This design was run with a modified .lib file in place of the original IHP SG13G2 PDK's. Gate delays, capacitances and power were changed (see the excerpt below), so these are not the results of the original IHP SG13G2. The PDK's .lef, .gds and wire RC files are unchanged.

**config.mk**
```make
export PLATFORM = ihp-sg13g2
export DESIGN_NAME = pipeline_stage_memory_flat
export DESIGN_NICKNAME = d
export VERILOG_FILES = /design/src/rtl/pipeline_stage_memory_if.sv /design/src/rtl/pipeline_stage_memory.sv /design/src/flat_wrapper.sv
export SDC_FILE = /design/constraint.sdc
export NUM_CORES = 1
export LEC_CHECK = 0
export BUFFER_PORTS_ARGS = -buffer_cell sg13g2_buf_4
export CORE_ASPECT_RATIO = 0.6
export CORE_MARGIN = 17
export CORE_UTILIZATION = 49
export DETAILED_ROUTE_END_ITERATION = 8
export LIB_FILES = /design/modified/sg13g2_stdcell_typ_1p20V_25C.lib
export PLACE_DENSITY = 0.89
export SLEW_MARGIN = 0
export SYNTH_ARGS = -nofsm -noshare
export SYNTH_HDL_FRONTEND = slang
export SYNTH_SLANG_ARGS = --single-unit
```
**constraint.sdc**
```tcl
create_clock -name clock -period 4.63 [get_ports clock]
set_clock_uncertainty 0.1 [all_clocks]
set_input_delay 1.389 -clock clock [delete_from_list [all_inputs] [get_ports clock]]
set_output_delay 1.389 -clock clock [all_outputs]
set_load 0.03 [all_outputs]
```
**src/rtl/pipeline_stage_memory_if.sv**
```systemverilog
// Data-memory req/ack bus between the memory pipeline stage (master) and the data memory (slave).
// Request-side signals are held stable from request until the ack is sampled.
interface pipeline_stage_memory_if #(
    parameter int DATA_WIDTH = 32
);
    logic                      memReq;
    logic                      memWrite;
    logic [DATA_WIDTH-1:0]     memAddr;
    logic [DATA_WIDTH-1:0]     memWdata;
    logic [DATA_WIDTH/8-1:0]   memWstrb;
    logic [DATA_WIDTH-1:0]     memRdata;
    logic                      memAck;

    modport master (
        output memReq,
        output memWrite,
        output memAddr,
        output memWdata,
        output memWstrb,
        input  memRdata,
        input  memAck
    );

    modport slave (
        input  memReq,
        input  memWrite,
        input  memAddr,
        input  memWdata,
        input  memWstrb,
        output memRdata,
        output memAck
    );
endinterface

```
**src/rtl/pipeline_stage_memory.sv**
```systemverilog
// Memory pipeline stage: performs loads/stores over a req/ack bus and registers the write-back result.
// Upstream is stalled while an access is outstanding; the ex* inputs are held stable during a stall.
module pipeline_stage_memory #(
    parameter int DATA_WIDTH   = 32,
    parameter int REG_ID_WIDTH = 5
) (
    input  logic                      clock,
    input  logic                      reset,
    input  logic                      exBubbled,
    input  logic                      exRegWriteEnabled,
    input  logic [REG_ID_WIDTH-1:0]   exRegWriteId,
    input  logic                      exRegDataWriteReady,
    input  logic [DATA_WIDTH-1:0]     exRegDataWrite,
    input  logic [DATA_WIDTH-1:0]     exAluResult,
    input  logic [DATA_WIDTH-1:0]     exStoreData,
    input  logic                      exMemRead,
    input  logic                      exMemWrite,
    input  logic [1:0]                exMemSize,
    input  logic                      exLoadSigned,
    pipeline_stage_memory_if.master   memBus,
    output logic                      stallFromMemory,
    output logic                      misalignedError,
    output logic                      wbBubbled,
    output logic                      wbRegWriteEnabled,
    output logic [REG_ID_WIDTH-1:0]   wbRegWriteId,
    output logic [DATA_WIDTH-1:0]     wbRegData,
    output logic [REG_ID_WIDTH-1:0]   fwdRegisterId,
    output logic                      fwdDataReady,
    output logic [DATA_WIDTH-1:0]     fwdData
);

    typedef enum logic [0:0] {
        IDLE   = 1'b0,
        ACCESS = 1'b1
    } stateType;

    stateType                  stateReg;
    stateType                  stateNext;

    logic                      memAccess;
    logic                      accessAligned;
    logic                      memOp;
    logic                      misaligned;
    logic                      inAccess;
    logic [DATA_WIDTH-1:0]     passData;

    logic                      wbBubbledNext;
    logic                      wbRegWriteEnabledNext;
    logic [REG_ID_WIDTH-1:0]   wbRegWriteIdNext;
    logic [DATA_WIDTH-1:0]     wbRegDataNext;
    logic                      misalignedErrorNext;

    // Size encoding 3 is illegal and behaves as a word access everywhere below.
    function automatic logic isAligned(input logic [1:0] size, input logic [1:0] addrLow);
        logic result;
        case (size)
            2'd0:    result = 1'b1;
            2'd1:    result = (addrLow[0] == 1'b0);
            default: result = (addrLow == 2'b00);
        endcase
        return result;
    endfunction

    function automatic logic [3:0] storeStrobe(input logic [1:0] size, input logic [1:0] addrLow);
        logic [3:0] result;
        case (size)
            2'd0:    result = 4'b0001 << addrLow;
            2'd1:    result = 4'b0011 << addrLow;
            default: result = 4'b1111;
        endcase
        return result;
    endfunction

    function automatic logic [31:0] storeLanes(input logic [1:0] size, input logic [31:0] data);
        logic [31:0] result;
        case (size)
            2'd0:    result = {4{data[7:0]}};
            2'd1:    result = {2{data[15:0]}};
            default: result = data;
        endcase
        return result;
    endfunction

    function automatic logic [31:0] loadExtract(input logic [1:0]  size,
                                                input logic        signExtend,
                                                input logic [1:0]  addrLow,
                                                input logic [31:0] rdata);
        logic [7:0]  byteVal;
        logic [15:0] halfVal;
        logic [31:0] result;
        byteVal = rdata[{addrLow, 3'b000} +: 8];
        halfVal = addrLow[1] ? rdata[31:16] : rdata[15:0];
        case (size)
            2'd0:    result = signExtend ? {{24{byteVal[7]}}, byteVal} : {24'd0, byteVal};
            2'd1:    result = signExtend ? {{16{halfVal[15]}}, halfVal} : {16'd0, halfVal};
            default: result = rdata;
        endcase
        return result;
    endfunction

    // Classify the presented instruction.
    always_comb begin
        memAccess     = !exBubbled && (exMemRead || exMemWrite);
        accessAligned = isAligned(exMemSize, exAluResult[1:0]);
        memOp         = memAccess && accessAligned;
        misaligned    = memAccess && !accessAligned;
        inAccess      = (stateReg == ACCESS);
        passData      = exRegDataWriteReady ? exRegDataWrite : exAluResult;
    end

    // Bus outputs come only from the state register and the held ex* inputs.
    always_comb begin
        memBus.memReq   = 1'b0;
        memBus.memWrite = 1'b0;
        memBus.memAddr  = {exAluResult[DATA_WIDTH-1:2], 2'b00};
        memBus.memWdata = storeLanes(exMemSize, exStoreData);
        memBus.memWstrb = 4'b0000;
        if (inAccess) begin
            memBus.memReq   = 1'b1;
            memBus.memWrite = exMemWrite;
            memBus.memWstrb = exMemWrite ? storeStrobe(exMemSize, exAluResult[1:0]) : 4'b0000;
        end else begin
            memBus.memReq   = 1'b0;
            memBus.memWrite = 1'b0;
            memBus.memWstrb = 4'b0000;
        end
    end

    // Next state and upstream stall.
    always_comb begin
        stateNext       = stateReg;
        stallFromMemory = 1'b0;
        case (stateReg)
            IDLE: begin
                if (memOp) begin
                    stateNext       = ACCESS;
                    stallFromMemory = 1'b1;
                end else begin
                    stateNext       = IDLE;
                    stallFromMemory = 1'b0;
                end
            end
            ACCESS: begin
                if (memBus.memAck) begin
                    stateNext       = IDLE;
                    stallFromMemory = 1'b0;
                end else begin
                    stateNext       = ACCESS;
                    stallFromMemory = 1'b1;
                end
            end
            default: begin
                stateNext       = IDLE;
                stallFromMemory = 1'b0;
            end
        endcase
    end

    // Write-back result; stalled cycles register a bubble so no instruction is seen twice.
    always_comb begin
        wbBubbledNext         = 1'b1;
        wbRegWriteEnabledNext = 1'b0;
        wbRegWriteIdNext      = {REG_ID_WIDTH{1'b0}};
        wbRegDataNext         = {DATA_WIDTH{1'b0}};
        misalignedErrorNext   = (stateReg == IDLE) && misaligned;
        if (stallFromMemory) begin
            wbBubbledNext = 1'b1;
        end else if (inAccess) begin
            wbBubbledNext         = 1'b0;
            wbRegWriteEnabledNext = exRegWriteEnabled;
            wbRegWriteIdNext      = exRegWriteId;
            wbRegDataNext         = exMemRead
                                  ? loadExtract(exMemSize, exLoadSigned, exAluResult[1:0], memBus.memRdata)
                                  : passData;
        end else if (exBubbled || misaligned) begin
            wbBubbledNext = 1'b1;
        end else begin
            wbBubbledNext         = 1'b0;
            wbRegWriteEnabledNext = exRegWriteEnabled;
            wbRegWriteIdNext      = exRegWriteId;
            wbRegDataNext         = passData;
        end
    end

    // State register.
    always_ff @(posedge clock or negedge reset) begin
        if (!reset) begin
            stateReg <= IDLE;
        end else begin
            stateReg <= stateNext;
        end
    end

    // Write-back and error registers.
    always_ff @(posedge clock or negedge reset) begin
        if (!reset) begin
            wbBubbled         <= 1'b1;
            wbRegWriteEnabled <= 1'b0;
            wbRegWriteId      <= {REG_ID_WIDTH{1'b0}};
            wbRegData         <= {DATA_WIDTH{1'b0}};
            misalignedError   <= 1'b0;
        end else begin
            wbBubbled         <= wbBubbledNext;
            wbRegWriteEnabled <= wbRegWriteEnabledNext;
            wbRegWriteId      <= wbRegWriteIdNext;
            wbRegData         <= wbRegDataNext;
            misalignedError   <= misalignedErrorNext;
        end
    end

    // Forwarding view of the registered result; this stage's results are always final.
    always_comb begin
        fwdDataReady = 1'b1;
        if (wbBubbled || !wbRegWriteEnabled) begin
            fwdRegisterId = {REG_ID_WIDTH{1'b0}};
            fwdData       = {DATA_WIDTH{1'b0}};
        end else begin
            fwdRegisterId = wbRegWriteId;
            fwdData       = wbRegData;
        end
    end

endmodule

```
**src/flat_wrapper.sv**
```systemverilog
// flat-port wrapper written by rule: the top's interface ports become plain ports
module pipeline_stage_memory_flat 
#(
    parameter int DATA_WIDTH   = 32,
    parameter int REG_ID_WIDTH = 5
)
  (clock, reset, exBubbled, exRegWriteEnabled, exRegWriteId, exRegDataWriteReady, exRegDataWrite, exAluResult, exStoreData, exMemRead, exMemWrite, exMemSize, exLoadSigned, stallFromMemory, misalignedError, wbBubbled, wbRegWriteEnabled, wbRegWriteId, wbRegData, fwdRegisterId, fwdDataReady, fwdData, memBus_memReq, memBus_memWrite, memBus_memAddr, memBus_memWdata, memBus_memWstrb, memBus_memRdata, memBus_memAck);
  pipeline_stage_memory_if #(.DATA_WIDTH(DATA_WIDTH)) memBus_i ();
  input  logic clock;
  input  logic reset;
  input  logic exBubbled;
  input  logic exRegWriteEnabled;
  input  logic [REG_ID_WIDTH-1:0] exRegWriteId;
  input  logic exRegDataWriteReady;
  input  logic [DATA_WIDTH-1:0] exRegDataWrite;
  input  logic [DATA_WIDTH-1:0] exAluResult;
  input  logic [DATA_WIDTH-1:0] exStoreData;
  input  logic exMemRead;
  input  logic exMemWrite;
  input  logic [1:0] exMemSize;
  input  logic exLoadSigned;
  output logic stallFromMemory;
  output logic misalignedError;
  output logic wbBubbled;
  output logic wbRegWriteEnabled;
  output logic [REG_ID_WIDTH-1:0] wbRegWriteId;
  output logic [DATA_WIDTH-1:0] wbRegData;
  output logic [REG_ID_WIDTH-1:0] fwdRegisterId;
  output logic fwdDataReady;
  output logic [DATA_WIDTH-1:0] fwdData;
  output wire logic [$bits(memBus_i.memReq)-1:0] memBus_memReq;
  output wire logic [$bits(memBus_i.memWrite)-1:0] memBus_memWrite;
  output wire logic [$bits(memBus_i.memAddr)-1:0] memBus_memAddr;
  output wire logic [$bits(memBus_i.memWdata)-1:0] memBus_memWdata;
  output wire logic [$bits(memBus_i.memWstrb)-1:0] memBus_memWstrb;
  input wire logic [$bits(memBus_i.memRdata)-1:0] memBus_memRdata;
  input wire logic [$bits(memBus_i.memAck)-1:0] memBus_memAck;
  assign memBus_memReq = memBus_i.memReq;
  assign memBus_memWrite = memBus_i.memWrite;
  assign memBus_memAddr = memBus_i.memAddr;
  assign memBus_memWdata = memBus_i.memWdata;
  assign memBus_memWstrb = memBus_i.memWstrb;
  assign memBus_i.memRdata = memBus_memRdata;
  assign memBus_i.memAck = memBus_memAck;
  pipeline_stage_memory #(.DATA_WIDTH(DATA_WIDTH), .REG_ID_WIDTH(REG_ID_WIDTH)) u_core (.clock(clock), .reset(reset), .exBubbled(exBubbled), .exRegWriteEnabled(exRegWriteEnabled), .exRegWriteId(exRegWriteId), .exRegDataWriteReady(exRegDataWriteReady), .exRegDataWrite(exRegDataWrite), .exAluResult(exAluResult), .exStoreData(exStoreData), .exMemRead(exMemRead), .exMemWrite(exMemWrite), .exMemSize(exMemSize), .exLoadSigned(exLoadSigned), .memBus(memBus_i), .stallFromMemory(stallFromMemory), .misalignedError(misalignedError), .wbBubbled(wbBubbled), .wbRegWriteEnabled(wbRegWriteEnabled), .wbRegWriteId(wbRegWriteId), .wbRegData(wbRegData), .fwdRegisterId(fwdRegisterId), .fwdDataReady(fwdDataReady), .fwdData(fwdData));
endmodule
```
**ihp-sg13g2_excerpts/config.mk**
```make
# Excerpt of ihp-sg13g2/config.mk
# The design's config.mk overrides what is set with ?=.
export DONT_USE_CELLS += \
sg13g2_lgcp_1 \
sg13g2_sighold \
sg13g2_slgcp_1 \
sg13g2_dfrbp_2
export CORE_MARGIN ?= 17.5
export PLACE_DENSITY ?= 0.65
export MIN_ROUTING_LAYER    ?= Metal2
export MAX_ROUTING_LAYER    ?= Metal5
```
**ihp-sg13g2_excerpts/tech.lef**
```lef
# Excerpt of ihp-sg13g2/lef/sg13g2_tech.lef
LAYER Metal2
  TYPE ROUTING ;
  DIRECTION VERTICAL ;
  PITCH 0.48 ;
  WIDTH 0.20 ;
END Metal2
LAYER Metal3
  TYPE ROUTING ;
  DIRECTION HORIZONTAL ;
  PITCH 0.42 ;
  WIDTH 0.20 ;
END Metal3
LAYER Metal4
  TYPE ROUTING ;
  DIRECTION VERTICAL ;
  PITCH 0.48 ;
  WIDTH 0.20 ;
END Metal4
LAYER Metal5
  TYPE ROUTING ;
  DIRECTION HORIZONTAL ;
  PITCH 0.42 ;
  WIDTH 0.20 ;
END Metal5
# Excerpt of ihp-sg13g2/lef/sg13g2_stdcell.lef
SITE CoreSite
  CLASS CORE ;
  SIZE 0.48 BY 3.78 ;
END CoreSite
```
**ihp-sg13g2_excerpts/setRC.tcl**
```tcl
# Excerpt of ihp-sg13g2/setRC.tcl
# kohm/um and pF/um, for estimates until the routed wires are extracted.
set_layer_rc -layer Metal2 -resistance 2.53519E-03 -capacitance 1.69121E-04
set_layer_rc -layer Metal3 -resistance 1.54329E-03 -capacitance 1.82832E-04
set_layer_rc -layer Metal4 -resistance 6.31424E-04 -capacitance 1.66454E-04
set_layer_rc -layer Metal5 -resistance 6.84051E-04 -capacitance 8.57431E-05
set_wire_rc -signal -resistance 2.07259E-03 -capacitance 1.73072E-04
set_wire_rc -clock -resistance 2.48603E-03 -capacitance 1.44812E-04
```
**ihp-sg13g2_excerpts/modified/cells.lib**
```liberty
/* modified .lib: these are not the original PDK's values */
/* An excerpt, not the whole library; the values are the modified ones that the flow read. It holds,
   for a selection of cell families, the type with the most instances after synthesis (run 1). Some
   cells of the worst setup path after synthesis (run 1) are included. Some of that path's arcs have
   their delay table, with only the index points near the path's slews and loads. Of an arc's
   conditions, only those that set its delay on the path are kept. The other tables are samples, cut
   to their first index points. Everything else is left out. */
/* /design/modified/sg13g2_stdcell_typ_1p20V_25C.lib (modified) */
library (sg13g2_stdcell_typ_1p20V_25C) {
  delay_model : table_lookup;
  capacitive_load_unit (1,pf);
  leakage_power_unit : "1pW";
  time_unit : "1ns";
  voltage_unit : "1V";
  input_threshold_pct_fall : 50;
  input_threshold_pct_rise : 50;
  nom_voltage : 1.2;
  output_threshold_pct_fall : 50;
  output_threshold_pct_rise : 50;
  slew_lower_threshold_pct_fall : 20;
  slew_lower_threshold_pct_rise : 20;
  slew_upper_threshold_pct_fall : 80;
  slew_upper_threshold_pct_rise : 80;
  power_lut_template (POWER_7x7ds1) {
    variable_1 : input_transition_time;
    variable_2 : total_output_net_capacitance;
  }
  lu_table_template (TIMING_DELAY_7x7ds1) {
    variable_1 : input_net_transition;
    variable_2 : total_output_net_capacitance;
  }
  power_lut_template (passive_POWER_7x1ds1) {
    variable_1 : input_transition_time;
  }
  cell (sg13g2_a21oi_1) {
    area : 9.072;
    cell_leakage_power : 70.9757;
    pin (Y) {
      direction : "output";
      function : "!((A1*A2)+B1)";
      timing () {
        related_pin : "B1";
        timing_sense : negative_unate;
        timing_type : combinational;
        when : "(A1 * !A2)";
        cell_fall (TIMING_DELAY_7x7ds1) {
          index_1 ("0.0186, 0.0966");
          index_2 ("0.001, 0.0234, 0.039");
          values ( \
            "0.0191445, 0.0639437, 0.0938088", \
            "0.0378817, 0.10365, 0.136123" \
          );
        }
      }
      internal_power () {
        related_pin : "B1";
        rise_power (POWER_7x7ds1) {
          index_1 ("0.0186, 0.0966");
          index_2 ("0.001, 0.0234, 0.039");
          values ( \
            "0.00326307, 0.00391413, 0.00385407", \
            "0.00317658, 0.00355201, 0.0036219" \
          );
        }
      }
    }
    pin (A1) {
      direction : "input";
      capacitance : 0.00289336;
    }
    pin (A2) {
      direction : "input";
      capacitance : 0.00292751;
    }
    pin (B1) {
      direction : "input";
      capacitance : 0.00276316;
    }
  }
  cell (sg13g2_and2_1) {
    area : 9.072;
    cell_leakage_power : 101.831;
    pin (X) {
      direction : "output";
      function : "(A*B)";
      timing () {
        related_pin : "A";
        timing_sense : positive_unate;
        timing_type : combinational;
        cell_rise (TIMING_DELAY_7x7ds1) {
          index_1 ("0.0186, 0.0966, 0.174");
          index_2 ("0.001, 0.0234, 0.039");
          values ( \
            "0.0696124, 0.141836, 0.187724", \
            "0.103412, 0.176657, 0.222466", \
            "0.125592, 0.199705, 0.24575" \
          );
        }
      }
    }
    pin (A) {
      direction : "input";
      capacitance : 0.00165266;
    }
    pin (B) {
      direction : "input";
      capacitance : 0.00164848;
    }
  }
  cell (sg13g2_buf_1) {
    area : 7.2576;
    cell_leakage_power : 92.6663;
    pin (X) {
      direction : "output";
      function : "A";
      timing () {
        related_pin : "A";
        timing_sense : positive_unate;
        timing_type : combinational;
        cell_fall (TIMING_DELAY_7x7ds1) {
          index_1 ("0.0186, 0.0966");
          index_2 ("0.0234, 0.039, 0.0648");
          values ( \
            "0.146732, 0.194173, 0.272228", \
            "0.193305, 0.240836, 0.318954" \
          );
        }
      }
    }
    pin (A) {
      direction : "input";
      capacitance : 0.00158437;
    }
  }
  cell (sg13g2_buf_2) {
    area : 9.072;
    pin (X) {
      direction : "output";
      function : "A";
      timing () {
        related_pin : "A";
        timing_sense : positive_unate;
        timing_type : combinational;
        cell_fall (TIMING_DELAY_7x7ds1) {
          index_1 ("0.0186, 0.0966");
          index_2 ("0.001, 0.0468");
          values ( \
            "0.0830249, 0.166692", \
            "0.132367, 0.217803" \
          );
        }
      }
    }
    pin (A) {
      direction : "input";
      capacitance : 0.00183348;
    }
  }
  cell (sg13g2_buf_8) {
    area : 23.5872;
    pin (X) {
      direction : "output";
      function : "A";
      timing () {
        related_pin : "A";
        timing_sense : positive_unate;
        timing_type : combinational;
        cell_fall (TIMING_DELAY_7x7ds1) {
          index_1 ("0.0186, 0.0966, 0.174");
          index_2 ("0.001, 0.1872, 0.312");
          values ( \
            "0.0857355, 0.174874, 0.223451", \
            "0.136269, 0.227053, 0.275711", \
            "0.169914, 0.263641, 0.31232" \
          );
        }
      }
    }
    pin (A) {
      direction : "input";
      capacitance : 0.00599605;
    }
  }
  cell (sg13g2_dfrbpq_1) {
    area : 48.9888;
    cell_leakage_power : 587.093;
    pin (Q) {
      direction : "output";
      function : "IQ";
      timing () {
        related_pin : "CLK";
        timing_sense : non_unate;
        timing_type : rising_edge;
        cell_rise (TIMING_DELAY_7x7ds1) {
          index_1 ("0.0186, 0.0966, 0.174");
          index_2 ("0.001, 0.0234");
          values ( \
            "0.162564, 0.230418", \
            "0.201638, 0.27009", \
            "0.228334, 0.29666" \
          );
        }
      }
    }
    pin (CLK) {
      direction : "input";
      capacitance : 0.00207726;
      internal_power () {
        rise_power (passive_POWER_7x1ds1) {
          index_1 ("0.0186, 0.0966");
          values ( \
            "0.013919, 0.0134322" \
          );
        }
      }
    }
    pin (D) {
      direction : "input";
      capacitance : 0.00106471;
    }
    pin (RESET_B) {
      direction : "input";
      capacitance : 0.00381499;
    }
    ff (IQ,IQN) {
      clear : "RESET_B'";
      clocked_on : "CLK";
      next_state : "D";
    }
  }
  cell (sg13g2_inv_1) {
    area : 5.4432;
    cell_leakage_power : 46.6224;
    pin (Y) {
      direction : "output";
      function : "!(A)";
      timing () {
        related_pin : "A";
        timing_sense : negative_unate;
        timing_type : combinational;
        cell_rise (TIMING_DELAY_7x7ds1) {
          index_1 ("0.0186, 0.0966");
          index_2 ("0.001, 0.0234, 0.039");
          values ( \
            "0.027968, 0.11546, 0.174266", \
            "0.0541734, 0.173235, 0.234385" \
          );
        }
      }
    }
    pin (A) {
      direction : "input";
      capacitance : 0.00249468;
    }
  }
  cell (sg13g2_mux2_1) {
    area : 18.144;
    cell_leakage_power : 258.656;
    pin (X) {
      direction : "output";
      function : "(!S*A0)+(S*A1)";
      timing () {
        related_pin : "A0";
        timing_sense : positive_unate;
        timing_type : combinational;
        cell_rise (TIMING_DELAY_7x7ds1) {
          index_1 ("0.0186, 0.0966, 0.174");
          index_2 ("0.001, 0.0234");
          values ( \
            "0.107312, 0.203237", \
            "0.155551, 0.251927", \
            "0.188377, 0.285966" \
          );
        }
      }
      internal_power () {
        related_pin : "S";
        rise_power (POWER_7x7ds1) {
          index_1 ("0.0186, 0.0966");
          index_2 ("0.001, 0.0234, 0.039");
          values ( \
            "0.0084414, 0.00879535, 0.00882093", \
            "0.00835645, 0.00869246, 0.00874677" \
          );
        }
      }
    }
    pin (A0) {
      direction : "input";
      capacitance : 0.00264152;
    }
    pin (A1) {
      direction : "input";
      capacitance : 0.00274038;
    }
    pin (S) {
      direction : "input";
      capacitance : 0.00479779;
    }
  }
  cell (sg13g2_nand2_1) {
    area : 7.2576;
    cell_leakage_power : 59.3093;
    pin (Y) {
      direction : "output";
      function : "!(A*B)";
      timing () {
        related_pin : "A";
        timing_sense : negative_unate;
        timing_type : combinational;
        cell_rise (TIMING_DELAY_7x7ds1) {
          index_1 ("0.0186, 0.0966");
          index_2 ("0.001, 0.0234");
          values ( \
            "0.0240811, 0.0920719", \
            "0.0463279, 0.137284" \
          );
        }
      }
    }
    pin (A) {
      direction : "input";
      capacitance : 0.00274163;
    }
    pin (B) {
      direction : "input";
      capacitance : 0.00282921;
    }
  }
  cell (sg13g2_nor2b_1) {
    area : 9.072;
    cell_leakage_power : 84.6677;
    pin (Y) {
      direction : "output";
      function : "!(A+!B_N)";
      timing () {
        related_pin : "A";
        timing_sense : negative_unate;
        timing_type : combinational;
        cell_rise (TIMING_DELAY_7x7ds1) {
          index_1 ("0.0966, 0.174, 0.3294");
          index_2 ("0.001, 0.0234, 0.039");
          values ( \
            "0.0629144, 0.219629, 0.317134", \
            "0.0762656, 0.255746, 0.35479", \
            "0.0944759, 0.318589, 0.427717" \
          );
        }
      }
    }
    pin (A) {
      direction : "input";
      capacitance : 0.00233878;
    }
    pin (B_N) {
      direction : "input";
      capacitance : 0.00181274;
    }
  }
  cell (sg13g2_o21ai_1) {
    area : 9.072;
    cell_leakage_power : 107.644;
    pin (Y) {
      direction : "output";
      function : "!((A1+A2)*B1)";
      timing () {
        related_pin : "A2";
        timing_sense : negative_unate;
        timing_type : combinational;
        cell_rise (TIMING_DELAY_7x7ds1) {
          index_1 ("0.0186, 0.0966");
          index_2 ("0.001, 0.0234, 0.039");
          values ( \
            "0.0660867, 0.244491, 0.365822", \
            "0.0993241, 0.284751, 0.406479" \
          );
        }
      }
    }
    pin (A1) {
      direction : "input";
      capacitance : 0.00259609;
    }
    pin (A2) {
      direction : "input";
      capacitance : 0.00257226;
    }
    pin (B1) {
      direction : "input";
      capacitance : 0.00247142;
    }
  }
  cell (sg13g2_or2_1) {
    area : 9.072;
    cell_leakage_power : 76.9797;
    pin (X) {
      direction : "output";
      function : "(A+B)";
      timing () {
        related_pin : "A";
        timing_sense : positive_unate;
        timing_type : combinational;
        cell_rise (TIMING_DELAY_7x7ds1) {
          index_1 ("0.0186, 0.0966, 0.174");
          index_2 ("0.001, 0.0234, 0.039");
          values ( \
            "0.055803, 0.121118, 0.164116", \
            "0.0925951, 0.158428, 0.201479", \
            "0.116322, 0.183015, 0.226026" \
          );
        }
      }
    }
    pin (A) {
      direction : "input";
      capacitance : 0.00175281;
    }
    pin (B) {
      direction : "input";
      capacitance : 0.00163096;
    }
  }
  cell (sg13g2_tiehi) {
    area : 7.2576;
    cell_leakage_power : 45.2916;
    pin (L_HI) {
      direction : "output";
      function : "1";
    }
  }
}
```
# results with the modified .lib
* The excerpt's cells in the synthesized netlist (run 1)
Instances and area:
- buf_1 | number 64, area of all instances 464.5 um^2
- a21oi_1 | number 56, area of all instances 508.0 um^2
- o21ai_1 | number 53, area of all instances 480.8 um^2
- and2_1 | number 44, area of all instances 399.2 um^2
- mux2_1 | number 43, area of all instances 780.2 um^2
- dfrbpq_1 | number 41, area of all instances 2008.5 um^2
- nor2b_1 | number 32, area of all instances 290.3 um^2
- nand2_1 | number 32, area of all instances 232.2 um^2
- inv_1 | number 21, area of all instances 114.3 um^2
- buf_2 | number 13, area of all instances 117.9 um^2
- buf_8 | number 12, area of all instances 283.0 um^2
- or2_1 | number 1, area of all instances 9.1 um^2
- tiehi | number 1, area of all instances 7.3 um^2
- types not in the excerpt (14) | number 101, area of all instances 1184.4 um^2
- all cells | number 514, area of all instances 6879.8 um^2

* Cell delays on the worst setup path before layout (run 1)
Ideal clock, no wire load.
Start of the path: kind input-to-output, input arrival 1.3890 ns
Arcs:
- buf_2 | timing arc A->X, edges fall->fall, input slew 0.0000 ns, fanout 3, load capacitance 0.0133 pF, cell delay 0.0936 ns
- buf_8 | timing arc A->X, edges fall->fall, input slew 0.0448 ns, fanout 10, load capacitance 0.0230 pF, cell delay 0.1133 ns
- buf_1 | timing arc A->X, edges fall->fall, input slew 0.0341 ns, fanout 10, load capacitance 0.0267 pF, cell delay 0.1659 ns
- nor2b_1 | timing arc A->Y, edges fall->rise, input slew 0.1220 ns, fanout 1, load capacitance 0.0028 pF, cell delay 0.0807 ns
- a21oi_1 | timing arc B1->Y, edges rise->fall, input slew 0.0667 ns, fanout 1, load capacitance 0.0024 pF, cell delay 0.0344 ns
- o21ai_1 | timing arc A2->Y, edges fall->rise, input slew 0.0528 ns, fanout 1, load capacitance 0.0300 pF, cell delay 0.3136 ns
End of the path: arrival time 2.1905 ns, data required time 3.1410 ns, path slack 0.9505 ns

# results with the modified .lib
==> impl_metrics.toml, run 1 <==
[outcome]
outcome = "complete, no violations"

[setup_path]
crit_type = "in -> out"
cpPeakStageDelay_ns = 0.22
crit_chain = "buf_4 > buf_1 > buf_1 > inv_2 > o21ai_1 > and2_1 > buf_4"
critical_path.top_delay_family = "buffers and inverters"
setup.worst_path.start_class = "input port"
critical_path_arrival_ns = 2.43
worst-r2r-setup-slack_ns = 2.82
critical_path_buf_inv_count = 5
critPathSlowestCell = "buf_1"
r2r.worst_path.cells = 8
worstSetupEndpointType = "output pin"
timing.critical_path.fanout_max = 8
worstSetupPathDepth = 7
required_ns = 3.14

[global_routing]
grt-ovfl-total = 0
grtUsageTotal = 0.1343
first_global_vias = 4748
grt_pass1_wl_um = 35620
grt_max_degree = 9
antenna_found_initial = 0

[yosys]
synth-xor-area-share = 0
dominantRegCellSynth = "dfrbpq_1"
syn_area_per_cell_um2 = 13.39
synth.yosys.seq_area_share = 0.2919
dominant_combinational_cell_family_by_area_after_synthesis = "compound AO/OA/AOI/OAI gates"
ys_ff_latch = 41
post_synth_and_or_nand_nor_area_fraction = 0.1967
synth_area_um2 = 6880
synth-compound-area-share = 0.2238
synth.mux.area_fraction = 0.1245
synth_cells = 514
synthDistinctLibCells = 27
synth_warnings = 1

[finish]
insertedDiodeCount = 0
layout_common_cells = "buf_4, buf_1, a21oi_1"
final.fill_count = 564
area_used_by_sequential_logic_in_the_layout_um2 = 2009
flow.area_growth_from_synthesis_pct = 56.62
layout.cells.most_common = "buf_4"
total_area_of_multi_input_combinational_cells_um2 = 3750
share_of_post_route_cells_with_drive_strength_above_1 = 0.3855
fin_nets = 925

[drt]
drt_pre_antenna_iters = 4
number_of_remaining_drc_errors = 0
final_wl_um = 24520
wl_per_cell_um = 31.19
vias_per_cell = 5.824
num_vias = 4578
dr.first_iter.drc_count = 281
antenna_violating_nets_post_route = 0

[clock_tree]
max-clock-path-buffers = 2
worst_skew_pair.late_latency_ns = 0.22
cts.root.buffer_cell = "buf_8"
numCtsBuffers = 9
hold_buffers = 0
maximum_level_of_the_cts_h_tree = 3
numClockSinks = 41
clkSlewWorstSetupHoldPaths_ns = 0.04
tritoncts = "built"
post_cts_resized = 0
cts_setup_buffers = 0

[run]
max-cap-violations = 0

[die]
nWellTaps = 0
die_extent_in_x_um = 187.0
coreArea_um2 = 13270
floorplan.die.height_um = 125.8
placementRows = 23
dieArea_um2 = 23520
floorplan.initialDensity = 0.5185
number_of_top_level_design_ports = 293

[hold_path]
hold_depth = 4
timing.hold.worst.class = "reg -> reg"

[placed_design]
place.port_buffers = 289
dpl.hpwl_um = 21480
finalWeightedCongestion = 0.6237

[sta]
rsz0062_at_grt = "no"
final.hold.worst_slack_ns = 0.4210
maxClockFrequency_mhz = 255.2
final_worst_path_period_share = 0.8463
setup_viol = 0
report.final.hold_viol_count = 0
final_min_period_ns = 3.918
tightest_slew_ns = 0.3149
fin_setup_tns_ns = 0
report.final.slew_viol_count = 0
max_fanout_violation_count = 0
maxSlewHeadroom = 0.8744

[power]
max-vdd-ir-drop_uv = 1360
leakage_uw = 0.2213
power.density_cell_area_nw_per_um2 = 118.4
-- layout make-up --
cell class / instances / area share
clock buffer: 9 / 0.01970
clock inverter: 7 / 0.003536
inverter: 22 / 0.01128
multi-input combinational: 356 / 0.3480
sequential: 41 / 0.1864
tie: 3 / 0.002021
timing repair buffer: 348 / 0.4290
-- sequential cells by signal (all words and copies together) (netlist names) --
signal                    count
u_core.wbRegData             32
u_core.wbRegWriteEnabled      1
u_core.inAccess               1
u_core.wbRegWriteId           5
u_core.wbBubbled              1
u_core.misalignedError        1
-- worst paths after layout --
| kind | end | from |
|---|---|---|
| setup / recovery | memBus_memWstrb[1] | exMemSize[1] |
| max in group asynchronous | u_core.wbRegData[28] | reset |
| hold reg to reg | u_core.wbRegData[16] | u_core.inAccess |
| min in group asynchronous | u_core.wbRegData[9] | reset |
| setup reg to reg | u_core.wbRegData[21] | u_core.inAccess |
| hold / removal | u_core.wbRegData[16] | u_core.inAccess |
-- tightest hold or removal path, stage by stage (launching register included) --
cell and delay [ns]:
dfrbpq_1 0.18, nor2_1 0.07, and2_1 0.13, nand2_1 0.05
a21oi_1 0.05
-- logic make-up (layout without fill, tap and decap cells) --
| family | after synthesis | after routing |
|---|---|---|
| simple gates | 159 | 159 |
| mux | 45 | 45 |
| flops | 41 | 41 |
| compound gates | 152 | 152 |
| other cells | 2 | 3 |
| buf+inv | 115 | 386 |
-- Yosys cell counts (all sizes together), types with 14 or more instances --
master | instances | area [um2]
dfrbpq | 41 | 2009
a221oi | 14 | 203.2
o21ai | 53 | 480.8
nor3 | 21 | 190.5
mux2 | 43 | 780.2
a21oi | 56 | 508.0
inv | 22 | 121.6
buf | 93 | 985.2
and2 | 44 | 399.2
nor2 | 23 | 174.2
a21o | 18 | 228.6
nand2 | 34 | 254.0
nor2b | 32 | 290.3
-- report_power, final --
group	internal, uW	total (uW)	switching [uW]
Sequential	654	662	8.75
Clock	149	234	84.6
Combinational	190	379	189
-- stage by stage --
step / setup WS [ns] / total power [uW] / std cells / cell area [um2] / utilization
2_1_floorplan: 0.9505 / 873.2 / 515 / 6887 / -
4_1_cts: 0.7417 / 1275 / 786 / 10780 / 0.8120
5_1_grt: 0.6354 / 1317 / 786 / 10780 / 0.8120
3_5_place_dp: 0.7504 / 1044 / 770 / 10530 / 0.7931
6_report: 0.7116 / 1276 / 786 / 10780 / 0.8120
3_3_place_gp: 0.7984 / 1034 / 770 / 10530 / 0.7931
-- routing by layer --
layer	GRT usage	routed length, um
Metal2	0.3046	11120
Metal3	0.2361	12160
Metal5	0	114
Metal4	0.003425	1127
No activity file was read; power rests on OpenSTA's default activity.
==> inputs of run 2 (changes only) <==
--- a/config.mk
+++ b/config.mk
@@ -8,10 +8,10 @@
 export BUFFER_PORTS_ARGS = -buffer_cell sg13g2_buf_4
 export CORE_ASPECT_RATIO = 0.6
 export CORE_MARGIN = 17
-export CORE_UTILIZATION = 49
+export CORE_UTILIZATION = 41
 export DETAILED_ROUTE_END_ITERATION = 8
 export LIB_FILES = /design/modified/sg13g2_stdcell_typ_1p20V_25C.lib
-export PLACE_DENSITY = 0.89
+export PLACE_DENSITY = 0.79
 export SLEW_MARGIN = 0
 export SYNTH_ARGS = -nofsm -noshare
 export SYNTH_HDL_FRONTEND = slang
==> constraint.sdc (replaced) <==
create_clock -name clock -period 3.6 [get_ports clock]
set_clock_uncertainty 0.1 [all_clocks]
set_input_delay 1.08 -clock clock [delete_from_list [all_inputs] [get_ports clock]]
set_output_delay 1.08 -clock clock [all_outputs]
set_load 0.03 [all_outputs]
# results with the modified .lib
==> run 2 against run 1 <==
Clock-buffer cell count stayed put; flip-flop and latch count stayed put; non-clock buffer count is 5 lower; die area is 15% higher; sequential share of layout area is 0.060 points higher; critical path depth is 1 lower; combinational power is 27% higher.
==> impl_metrics.toml, run 2 (synthesized netlist as in run 1, its figures left out) <==
[outcome]
outcome = "complete, no violations"

[die]
floorplan.die.height_um = 134.3
nWellTaps = 0
coreArea_um2 = 16370
floorplan.initialDensity = 0.4203
number_of_top_level_design_ports = 293
placementRows = 26
dieArea_um2 = 27030
die_extent_in_x_um = 201.2

[drt]
final_wl_um = 24400
wl_per_cell_um = 31.24
antenna_violating_nets_post_route = 0
num_vias = 4548
drt_pre_antenna_iters = 5
dr.first_iter.drc_count = 294
vias_per_cell = 5.823
number_of_remaining_drc_errors = 0

[setup_path]
crit_chain = "buf_4 > buf_1 > buf_1 > a21oi_1 > o21ai_1 > buf_4"
critical_path_arrival_ns = 2.04
worstSetupEndpointType = "output pin"
critical_path.top_delay_family = "buffers and inverters"
reg2reg_to = "u_core.wbRegData[21]"
setup.worst_path.start_class = "input port"
required_ns = 2.42
critPathSlowestCell = "buf_1"
r2r_start = "u_core.inAccess"
critical_path_buf_inv_count = 4
timing.critical_path.fanout_max = 8
r2r.worst_path.cells = 7
cpPeakStageDelay_ns = 0.27
worst-r2r-setup-slack_ns = 1.95
crit_type = "in -> out"

[hold_path]
hold_path_end = "u_core.wbRegData[6]"
timing.hold.worst.class = "reg -> reg"
min-delay-start = "u_core.inAccess"
hold_depth = 2

[power]
power.density_cell_area_nw_per_um2 = 152.4
max-vdd-ir-drop_uv = 4069
leakage_uw = 0.3718

[sta]
report.final.slew_viol_count = 0
report.final.hold_viol_count = 0
final_worst_path_period_share = 0.8957
max_fanout_violation_count = 0
maxClockFrequency_mhz = 310.1
setup_viol = 0
fin_setup_tns_ns = 0
final_min_period_ns = 3.225
tightest_slew_ns = 0.3374
rsz0062_at_grt = "no"
maxSlewHeadroom = 0.8654

[clock_tree]
numClockSinks = 41
max-clock-path-buffers = 2
hold_buffers = 0
numCtsBuffers = 9
worst_skew_pair.late_latency_ns = 0.22
cts_setup_buffers = 0
tritoncts = "built"
clkSlewWorstSetupHoldPaths_ns = 0.04
post_cts_resized = 0
cts.root.buffer_cell = "buf_8"
maximum_level_of_the_cts_h_tree = 3

[finish]
fin_nets = 920
flip_flop_count_of_the_largest_register_all_copies_and_words_added = 32
reg.largest.list = "u_core.wbRegData x32, u_core.wbRegWriteId x5"
flow.area_growth_from_synthesis_pct = 56.12
layout_common_cells = "buf_4, a21oi_1, o21ai_1, buf_1, and2_1"
layout.cells.most_common = "buf_4"
share_of_post_route_cells_with_drive_strength_above_1 = 0.3892
largest-register = "u_core.wbRegData"
stdcell_area_um2 = 10740
insertedDiodeCount = 0

[global_routing]
grt_max_degree = 9
first_global_vias = 4766
grtUsageTotal = 0.1161
antenna_found_initial = 0
grt_pass1_wl_um = 35270
grt-ovfl-total = 0

[placed_design]
place.port_buffers = 289
place_area_um2 = 10490
dpl.hpwl_um = 21380
finalWeightedCongestion = 0.6143

[run]
max-cap-violations = 0
-- run 2: where the power goes --
part / total [uW] / switching [uW] / internal [uW]
registers: 854 / 13.0 / 841
logic: 483 / 240 / 243
clock network: 301 / 108 / 192
total: 1640 / 361 / 1280
-- run 2: per-stage QoR --
step / total power, uW / setup WS (ns) / std cells / util / hold WS [ns]
global route: 1690 / 0.2618 / 781 / 0.6562 / 0.4431
global placement: 1331 / 0.4224 / 765 / 0.6409 / 0.3815
CTS: 1639 / 0.3725 / 781 / 0.6562 / 0.3832
detailed placement: 1342 / 0.3769 / 765 / 0.6409 / 0.3770
floorplan: 1123 / 0.5385 / 515 / - / 0.5120
finish: 1637 / 0.3754 / 781 / 0.6562 / 0.4004
-- run 2: worst max path at each step --
stage	cells past startpoint	startpoint	endpoint	slack, ns
final	6	exMemSize[0]	memBus_memWdata[29]	0.38
after CTS	6	exMemSize[0]	memBus_memWdata[29]	0.37
after floorplan	6	exMemSize[0]	memBus_memWdata[28]	0.54
after detailed placement	6	exMemSize[0]	memBus_memWdata[29]	0.38
after global placement	6	exMemSize[0]	memBus_memWdata[30]	0.42
after global routing	6	exMemSize[0]	memBus_memWdata[29]	0.26
-- run 2: metal layers --
metal	global-route usage	wire (um)	vias to the layer above
Metal5	0.001315	77	-
Metal4	0.002347	949	8
Metal3	0.2103	12530	180
Metal2	0.2548	10840	2088
Metal1	-	-	2272
-- run 2: area by class of cell --
cell class	instances	area, um2
Fill cell	823	5628
Timing Repair Buffer	343	4589
Multi-Input combinational cell	356	3750
Sequential cell	41	2009
Clock buffer	9	212.3
Inverter	22	121.6
Clock inverter	7	38.10
Tie cell	3	21.77
-- run 2: worst min-delay path: stages (launching register included) --
cell	delay [ns]
dfrbpq_1	0.25
nand3_1	0.13
o21ai_1	0.09
==> inputs of run 3 (changes only) <==
--- a/config.mk
+++ b/config.mk
@@ -5,10 +5,12 @@
 export SDC_FILE = /design/constraint.sdc
 export NUM_CORES = 1
 export LEC_CHECK = 0
+export ABC_AREA = 1
 export BUFFER_PORTS_ARGS = -buffer_cell sg13g2_buf_4
 export CORE_ASPECT_RATIO = 0.6
 export CORE_MARGIN = 17
 export CORE_UTILIZATION = 41
+export CTS_BUF_LIST = sg13g2_buf_4 sg13g2_buf_8
 export DETAILED_ROUTE_END_ITERATION = 8
 export LIB_FILES = /design/modified/sg13g2_stdcell_typ_1p20V_25C.lib
 export PLACE_DENSITY = 0.79
==> constraint.sdc (replaced) <==
create_clock -name clock -period 3.6 [get_ports clock]
set_clock_uncertainty 0.1 [all_clocks]
set_input_delay 0.18 -clock clock [delete_from_list [all_inputs] [get_ports clock]]
set_output_delay 0.18 -clock clock [all_outputs]
set_load 0.03 [all_outputs]
# results with the modified .lib
==> run 3 against run 2 <==
Non-clock buffer count did not move; hold slack got worse by 0.37 ns; setup slack improved by 1.1 ns; largest cell class unchanged.
==> impl_metrics.toml, run 3 <==
[sta]
report.final.slew_viol_count = 0
setup_viol = 0
report.final.hold_viol_count = 0
rsz0062_at_grt = "no"
maxClockFrequency_mhz = 461.4
final_critical_path_setup_slack_ns = 1.433
max_fanout_violation_count = 0
final_worst_path_period_share = 0.6020
final_min_period_ns = 2.167
tightest_slew_ns = 0.2931
maxSlewHeadroom = 0.8831
fin_setup_tns_ns = 0
final.hold.worst_slack_ns = 0.03308

[die]
coreArea_um2 = 16460
die_extent_in_x_um = 201.9
nWellTaps = 0
dieArea_um2 = 27200
number_of_top_level_design_ports = 293
floorplan.initialDensity = 0.4211
placementRows = 26
floorplan.die.height_um = 134.7

[yosys]
largest_area_contributor_in_the_netlist = "dfrbpq_1"
dominantRegCellSynth = "dfrbpq_1"
post_synth_most_frequent_cells = "a21oi_1, nor2b_1, nand2_1"
yosysTopAreaCellShare = 0.2897
synth_warnings = 1
synth_area_um2 = 6933
synthDistinctLibCells = 33
post_synth_main_area_contributors = "dfrbpq_1, a21oi_1, nor2b_1"
synth.yosys.seq_area_share = 0.2897
synthMostInstantiatedCell = "a21oi_1"
syn_area_per_cell_um2 = 12.58
ys_ff_latch = 41
synth_cells = 551

[hold_path]
timing.hold.worst.class = "in -> reg"

[global_routing]
grtUsageTotal = 0.1188
grt-ovfl-total = 0
antenna_found_initial = 0
grt_pass1_wl_um = 35960
first_global_vias = 4720
grt_max_degree = 9

[drt]
number_of_remaining_drc_errors = 0
vias_per_cell = 5.484
wl_metal3_um = 12330
dr.first_iter.drc_count = 275
num_vias = 4557
route.metal4.wl_um = 656
wl_metal2_um = 11500
wl_per_cell_um = 29.46
drt_pre_antenna_iters = 4
final_wl_um = 24480
antenna_violating_nets_post_route = 0

[setup_path]
required_ns = 3.32
reg2reg_to = "u_core.wbRegData[13]"
timing.critical_path.from = "exMemSize[1]"
worst-r2r-setup-slack_ns = 2.02
worstSetupEndpointType = "output pin"
critical_path_arrival_ns = 1.89
setup.worst_path.start_class = "input port"
cp-endpoint = "memBus_memWdata[28]"
crit_type = "in -> out"
r2r.worst_path.cells = 8
r2r_start = "u_core.inAccess"
timing.critical_path.fanout_max = 8

[placed_design]
finalWeightedCongestion = 0.6408
place.port_buffers = 289
dpl.hpwl_um = 21980
dp.cells = 815
post-place-ws_ns = 1.325

[finish]
share_of_post_route_cells_with_drive_strength_above_1 = 0.4272
final_cells = 831
layout.cells.most_common = "buf_4"
flow.area_growth_from_synthesis_pct = 56.19
layout_common_cells = "buf_4, a21oi_1, nor2b_1"
fin_nets = 970
final.fill_count = 879
insertedDiodeCount = 0
reg.largest.list = "u_core.wbRegData x32, u_core.wbRegWriteId x5"
largest-register = "u_core.wbRegData"
flip_flop_count_of_the_largest_register_all_copies_and_words_added = 32

[clock_tree]
hold_buffers = 0
numCtsBuffers = 9
clkSlewWorstSetupHoldPaths_ns = 0.03
worst_skew_pair.late_latency_ns = 0.22
cts_setup_buffers = 0
max-clock-path-buffers = 2
post_cts_resized = 0
cts.root.buffer_cell = "buf_8"
maximum_level_of_the_cts_h_tree = 3
numClockSinks = 41
tritoncts = "built"

[power]
power_frac_seq = 0.503
p_sw_uw = 413.8
power.density_cell_area_nw_per_um2 = 163.0
total_power_uw = 1765
combinationalPowerShare = 0.331
internal_power_uw = 1351
switching_part_of_the_total = 0.2344
leakage_uw = 0.3615
clock_power_share = 0.167
max-vdd-ir-drop_uv = 1870

[run]
max-cap-violations = 0

[outcome]
outcome = "complete, no violations"
==> run 3: how the worst min path moves through the flow <==
stage	start	endpoint	slack, ns	depth (start not counted)
2_1_floorplan	exRegWriteEnabled	u_core.wbRegWriteEnabled	0.17	1
3_5_place_dp	exRegWriteId[1]	u_core.wbRegWriteId[1]	0.26	2
4_1_cts	exRegWriteId[1]	u_core.wbRegWriteId[1]	0.02	2
3_3_place_gp	exRegWriteId[4]	u_core.wbRegWriteId[4]	0.26	2
5_1_grt	exRegWriteId[1]	u_core.wbRegWriteId[1]	0.009	2
6_report	exRegWriteId[3]	u_core.wbRegWriteId[3]	0.03	2
==> run 3: metrics by stage <==
step             util  instance area, um2
4_1_cts        0.6577               10830
6_report       0.6577               10830
3_3_place_gp   0.6425               10580
2_1_floorplan       -                6940
3_5_place_dp   0.6425               10580
5_1_grt        0.6577               10830
==> run 3: power by group through the flow <==
stage	logic [uW]	registers, uW	clock network, uW
after global routing	618	892	317
after detailed placement	580	896	0
after global placement	572	896	0
final	583	888	294
after floorplan	286	937	0
after CTS	582	888	300
==> run 3: worst max-delay path, cell delays in order <==
cell and delay, ns:
buf_4 0.10, buf_1 0.21, buf_1 0.27, inv_4 0.08
nand2_1 0.15, inv_2 0.11, buf_1 0.23, buf_1 0.25
nand2_1 0.10, nand3_1 0.05, buf_4 0.16
==> run 3: routing by layer <==
metal	part of all wire	vias to the layer above	global-route usage
Metal1	-	2339	-
Metal2	0.47	2108	0.2670
Metal3	0.50	110	0.2109
Metal4	0.027	0	0.004795
Metal5	0	-	0
==> run 3: layout make-up <==
class / instances / area, um2 / area share
clock inverters: 7 / 38.10 / 0.003519
tie cells: 3 / 21.77 / 0.002011
clock buffers: 9 / 212.3 / 0.01960
multi-input cells: 384 / 3672 / 0.3391
repair buffers: 343 / 4587 / 0.4236
inverters: 44 / 288.5 / 0.02664
flip-flops and latches: 41 / 2009 / 0.1855
==> run 3: cells by family (layout without fill, tap and decap cells) <==
family,count (synthesis),in the layout,share of synthesized area
and+or+nand+nor,223,223,0.2863
AOI/OAI and AO/OA,153,153,0.2224
buffers and inverters,124,403,0.1785
DFF,41,41,0.2897
muxes,8,8,0.02094
other,2,3,0.002094
